`src/rtl/sipo_pkg.sv`:
```
// Shared types and defaults for the serial-to-parallel deserializer.
package sipo_pkg;
    localparam int DEFAULT_WIDTH = 3;

    typedef enum logic {IDLE, SHIFT} sipo_state_t;
endpackage

```
`src/rtl/sipo_deserializer_if.sv`:
```
// Serial input, abort and parallel valid/ready bundle for sipo_deserializer.
interface sipo_deserializer_if
    import sipo_pkg::*;
#(
    parameter int WIDTH = DEFAULT_WIDTH
);
    logic             SIN;
    logic             SIN_VALID;
    logic             ABORT;
    logic [WIDTH-1:0] P_OUT;
    logic             P_VALID;
    logic             P_READY;
    logic             OVF;
    logic             BUSY;

    modport master (
        output SIN, SIN_VALID, ABORT, P_READY,
        input  P_OUT, P_VALID, OVF, BUSY
    );

    modport slave (
        input  SIN, SIN_VALID, ABORT, P_READY,
        output P_OUT, P_VALID, OVF, BUSY
    );
endinterface

```
`src/rtl/sipo_bit_counter.sv`:
```
// Counts accepted serial bits; tc marks the edge that accepts the last bit of a word.
module sipo_bit_counter
    import sipo_pkg::*;
#(
    parameter int WIDTH = DEFAULT_WIDTH,
    localparam int CNT_W = $clog2(WIDTH + 1)
) (
    input  logic clk,
    input  logic rst_n,
    input  logic inc,
    input  logic clr,
    output logic tc
);
    logic [CNT_W-1:0] count;

    assign tc = inc && (count == CNT_W'(WIDTH - 1));

    always_ff @(posedge clk or negedge rst_n) begin
        if (!rst_n) begin
            count <= '0;
        end else if (clr || tc) begin
            count <= '0;
        end else if (inc) begin
            count <= count + CNT_W'(1);
        end
    end
endmodule

```
`src/rtl/sipo_deserializer.sv`:
```
// MSB-first serial-to-parallel converter with a held, double-buffered parallel output.
module sipo_deserializer
    import sipo_pkg::*;
#(
    parameter int WIDTH = DEFAULT_WIDTH
) (
    input logic                CLK,
    input logic                RST_N,
    sipo_deserializer_if.slave bus
);
    sipo_state_t      state_q, state_d;
    logic             inc, tc, load;
    logic [WIDTH-1:0] cand;

    assign inc = bus.SIN_VALID && !bus.ABORT;

    sipo_bit_counter #(.WIDTH(WIDTH)) u_cnt (
        .clk  (CLK),
        .rst_n(RST_N),
        .inc  (inc),
        .clr  (bus.ABORT),
        .tc   (tc)
    );

    // Only WIDTH-1 bits are ever stored; the final bit goes straight into the candidate word.
    if (WIDTH == 1) begin : g_w1
        assign cand = bus.SIN;
    end else begin : g_wn
        logic [WIDTH-2:0] sreg;

        always_ff @(posedge CLK or negedge RST_N) begin
            if (!RST_N) begin
                sreg <= '0;
            end else if (bus.ABORT) begin
                sreg <= '0;
            end else if (bus.SIN_VALID) begin
                sreg <= cand[WIDTH-2:0];
            end
        end

        assign cand = {sreg, bus.SIN};
    end

    always_ff @(posedge CLK or negedge RST_N) begin
        if (!RST_N) begin
            state_q <= IDLE;
        end else begin
            state_q <= state_d;
        end
    end

    always_comb begin
        state_d = state_q;
        if (bus.ABORT) begin
            state_d = IDLE;
        end else if (bus.SIN_VALID) begin
            state_d = tc ? IDLE : SHIFT;
        end
    end

    assign bus.BUSY = (state_q == SHIFT);

    // A completing word may refill the buffer on the same edge the consumer drains it.
    assign load = tc && (!bus.P_VALID || bus.P_READY);

    always_ff @(posedge CLK or negedge RST_N) begin
        if (!RST_N) begin
            bus.P_OUT   <= '0;
            bus.P_VALID <= 1'b0;
            bus.OVF     <= 1'b0;
        end else begin
            if (load) begin
                bus.P_OUT   <= cand;
                bus.P_VALID <= 1'b1;
            end else if (tc) begin
                bus.OVF <= 1'b1;
            end else if (bus.P_VALID && bus.P_READY) begin
                bus.P_VALID <= 1'b0;
            end
        end
    end
endmodule

```
`src/flat_wrapper.sv`:
```
// flat-port wrapper written by rule: the top's interface ports become plain ports
module sipo_deserializer_flat import sipo_pkg::*;
#(
    parameter int WIDTH = DEFAULT_WIDTH
)
  (CLK, RST_N, bus_SIN, bus_SIN_VALID, bus_ABORT, bus_P_READY, bus_P_OUT, bus_P_VALID, bus_OVF, bus_BUSY);
  sipo_deserializer_if #(.WIDTH(WIDTH)) bus_i ();
  input logic CLK;
  input logic RST_N;
  input wire logic [$bits(bus_i.SIN)-1:0] bus_SIN;
  input wire logic [$bits(bus_i.SIN_VALID)-1:0] bus_SIN_VALID;
  input wire logic [$bits(bus_i.ABORT)-1:0] bus_ABORT;
  input wire logic [$bits(bus_i.P_READY)-1:0] bus_P_READY;
  output wire logic [$bits(bus_i.P_OUT)-1:0] bus_P_OUT;
  output wire logic [$bits(bus_i.P_VALID)-1:0] bus_P_VALID;
  output wire logic [$bits(bus_i.OVF)-1:0] bus_OVF;
  output wire logic [$bits(bus_i.BUSY)-1:0] bus_BUSY;
  assign bus_i.SIN = bus_SIN;
  assign bus_i.SIN_VALID = bus_SIN_VALID;
  assign bus_i.ABORT = bus_ABORT;
  assign bus_i.P_READY = bus_P_READY;
  assign bus_P_OUT = bus_i.P_OUT;
  assign bus_P_VALID = bus_i.P_VALID;
  assign bus_OVF = bus_i.OVF;
  assign bus_BUSY = bus_i.BUSY;
  sipo_deserializer #(.WIDTH(WIDTH)) u_core (.CLK(CLK), .RST_N(RST_N), .bus(bus_i));
endmodule
```
`config.mk`:
```
export PLATFORM = asap7
export DESIGN_NAME = sipo_deserializer_flat
export DESIGN_NICKNAME = d
export VERILOG_FILES = /design/src/rtl/sipo_pkg.sv /design/src/rtl/sipo_deserializer_if.sv /design/src/rtl/sipo_bit_counter.sv /design/src/rtl/sipo_deserializer.sv /design/src/flat_wrapper.sv
export SDC_FILE = /design/constraint.sdc
export NUM_CORES = 1
export LEC_CHECK = 0
export BUFFER_PORTS_ARGS = -buffer_cell BUFx2_ASAP7_75t_R
export CORE_AREA = 1 1 5.1 5.3
export CORNER = BC
export DETAILED_ROUTE_END_ITERATION = 12
export DIE_AREA = 0 0 6.1 6.3
export PLACE_DENSITY = 0.76
export SKIP_LAST_GASP = 1
export SYNTH_ARGS = -nofsm -noshare
export SYNTH_HDL_FRONTEND = slang
export SYNTH_SLANG_ARGS = --single-unit
```
`constraint.sdc`:
```
# times in ps, capacitances in fF
create_clock -name CLK -period 160 [get_ports CLK]
set_input_delay 0 -clock CLK [delete_from_list [all_inputs] [get_ports CLK]]
set_output_delay 0 -clock CLK [all_outputs]
set_load 2 [all_outputs]
```
==> results.json <==
{
  "reg2reg_slack_ps": 8,
  "critPathBufInv": 0,
  "fin_crit_ps": 152,
  "die_y_um": 6.30,
  "grt_usage_pct": 4.63,
  "drt-wirelength-per-cell_um": 1.12,
  "status": "finished, final reports clean",
  "crit_path_top_delay_cell": "OR5x1",
  "grt_pass1_wl_um": 210,
  "cp_top_family": "simple AND/OR/NAND/NOR gates",
  "yosys-top-cells-area": "DFFASRHQNx1 55%, NAND2x1 7.6%, OA211x2 6.7%, INVx1 6.3%, OA21x2 5.9%",
  "cts_buffers": 3,
  "cts_root_buf": "BUFx2",
  "ys_seq_area_share_pct": 54.7,
  "finalPower_uw": 223,
  "syn2layout_area_growth_pct": 40.6,
  "layout_setup_ws_ps": 7.73,
  "maxSlewHeadroom_pct": 87.8,
  "setup_violations": 0,
  "diodes": 0,
  "synth_seq_cells": 10,
  "post-dp-hpwl_um": 95.7,
  "synth_area_um2": 6.93,
  "grt_max_degree": 11,
  "slew_viol_final": 0,
  "cts_resized": 0,
  "io_buffers": 11,
  "overflow": 0,
  "yosysTopAreaCellShare_pct": 54.7,
  "critPathKind": "register to register",
  "fin_skew_ps": 1.40,
  "cts_num_sinks": 10,
  "synth_top_area_cell": "DFFASRHQNx1",
  "worstMarginPinSlew_ps": 38.9,
  "fp.coreArea_um2": 16.4,
  "vdd_drop_max_mv": 3.99,
  "drt_iter0_drc": 2,
  "clk-insertion-delay-late_ps": 29,
  "maxCapViolCount": 0,
  "use_m3_pct": 8.54,
  "finalHoldViolCount": 0,
  "gp_congestion": 0.463,
  "yosysWarningCount": 1,
  "drc": 0,
  "grt_pass1_vias": 529,
  "gr-usage-m2_pct": 8.79,
  "use_m4_pct": 1.83,
  "drive_gt1_share_pct": 46.2,
  "postCtsSetupBuffers": 0,
  "cp_max_fo": 6,
  "ant_nets": 0,
  "fin_nets": 86,
  "hold_ws_ps": 0.942,
  "cts_tree": "built",
  "initial_utilization_pct": 42.2,
  "p_leak_uw": 0.00449,
  "rsz0062_at_grt": "false",
  "dr.pass1.iters": 2,
  "powerDensity_nw_per_um2": 22900,
  "rows": 15,
  "detail_route.vias_per_cell": 4.94,
  "vias": 534,
  "end_kind": "register",
  "fin_crit_sh_pct": 95.2,
  "pin_count": 12,
  "min_path_type": "input pin to register",
  "avgSynthCellArea_um2": 0.147,
  "h-tree-depth": 1,
  "cts_buffer_depth": 2,
  "critPathLaunchType": "register",
  "final.fill_count": 95,
  "ctsHoldBuffers": 8,
  "crit_required_ps": 175,
  "dp_slack_ps": 11.0,
  "die_w_um": 6.10,
  "wl_um": 121,
  "top_usage_layer": "M2",
  "slowest_delay_ps": 49,
  "syn_inst": 47,
  "ys_types": 17,
  "fmax_ghz": 6.57,
  "die-area_um2": 38.4,
  "critical_path_arrival_ps": 168,
  "utilization_pct": 59.4,
  "tns_ps": 0,
  "crit_chain": "NOR2x1, OR5x1, NAND2x1, OA21x2",
  "clk_transition_reported_paths_ps": 13
}
-- cells in the mapped netlist, drive strengths merged --
library cell / n
AND3: 1
OR3: 1
OR4: 1
NOR2: 2
INV: 11
OR2: 1
OA211: 4
BUF: 2
AO21: 1
DFFASRHQN: 10
OA21: 4
TIEHI: 1
NAND2: 6
OR5: 1
OAI21: 1
-- tightest hold or removal path, cell delays in order --
cell and delay [ps]:
BUFx2 18, NOR2x1 8, OA21x2 16
-- kinds of logic (layout without fill, tap and decap cells) --
| family | after synthesis | in the layout | share of synthesized area, % |
|---|---|---|---|
| AOI/OAI and AO/OA | 10 | 10 | 15.6 |
| buffers and inverters | 13 | 35 | 11.2 |
| DFF | 10 | 10 | 54.7 |
| other | 1 | 10 | 0.632 |
| and+or+nand+nor | 13 | 13 | 17.9 |
-- metrics by stage --
stage / std cells / instance area [um^2]
3_5_place_dp: 97 / 8.94
4_1_cts: 108 / 9.74
6_report: 108 / 9.74
3_3_place_gp: 97 / 8.94
2_1_floorplan: 56 / 7.32
5_1_grt: 108 / 9.74
-- sequential cells by signal, summed over array words and instances, names as in the netlist --
signal,count
u_core.bus.OVF,1
u_core.u_cnt.count,2
u_core.bus.P_VALID,1
u_core.g_wn.sreg,2
u_core.bus.BUSY,1
u_core.bus.P_OUT,3
-- where the power goes --
| part | total, uW | leakage [uW] | internal, uW | switching, uW |
|---|---|---|---|---|
| clock | 55.1 | 0.000130 | 25.2 | 29.9 |
| combinational | 66.5 | 0.00321 | 36.2 | 30.3 |
| sequential | 101 | 0.00115 | 91.5 | 9.67 |
| total | 223 | 0.00449 | 153 | 69.9 |
-- routing by layer --
layer | wire, um | part of all wire (%)
M7 | 0 | 0
M6 | 0 | 0
M5 | 8 | 6.6
M4 | 9 | 7.4
M3 | 60 | 50
M2 | 43 | 36
-- cell usage in the layout (no fill, tap or decap), drive strengths merged, types with 2 or more instances in the layout --
cell type,instances
NOR2,2
INV,11
TIEHI,10
DFFASRHQN,10
BUF,24
OA211,4
OA21,4
NAND2,6
-- path summary, 6_finish.rpt --
check / start / endpoint / cells past startpoint
max: u_core.bus.P_VALID / u_core.bus.P_OUT[0] / 4
min: bus_SIN_VALID / u_core.u_cnt.count[1] / 3
max reg2reg: u_core.bus.P_VALID / u_core.bus.P_OUT[0] / 4
min reg2reg: u_core.bus.OVF / u_core.bus.OVF / 1
max in group asynchronous: RST_N / u_core.u_cnt.count[0] / 4
min in group asynchronous: RST_N / u_core.bus.OVF / 4
-- final cells by class --
class | instances | area (um^2) | share of cell area, %
Clock buffer | 3 | 0.219 | 2.25
Inverter | 11 | 0.539 | 5.54
Tap cell | 30 | 0.875 | 8.98
Sequential cell | 10 | 3.79 | 38.9
Tie cell | 10 | 0.437 | 4.49
Timing Repair Buffer | 21 | 1.56 | 16.0
Multi-Input combinational cell | 23 | 2.32 | 23.8
Note: power is estimated with default switching activity, not from simulation.
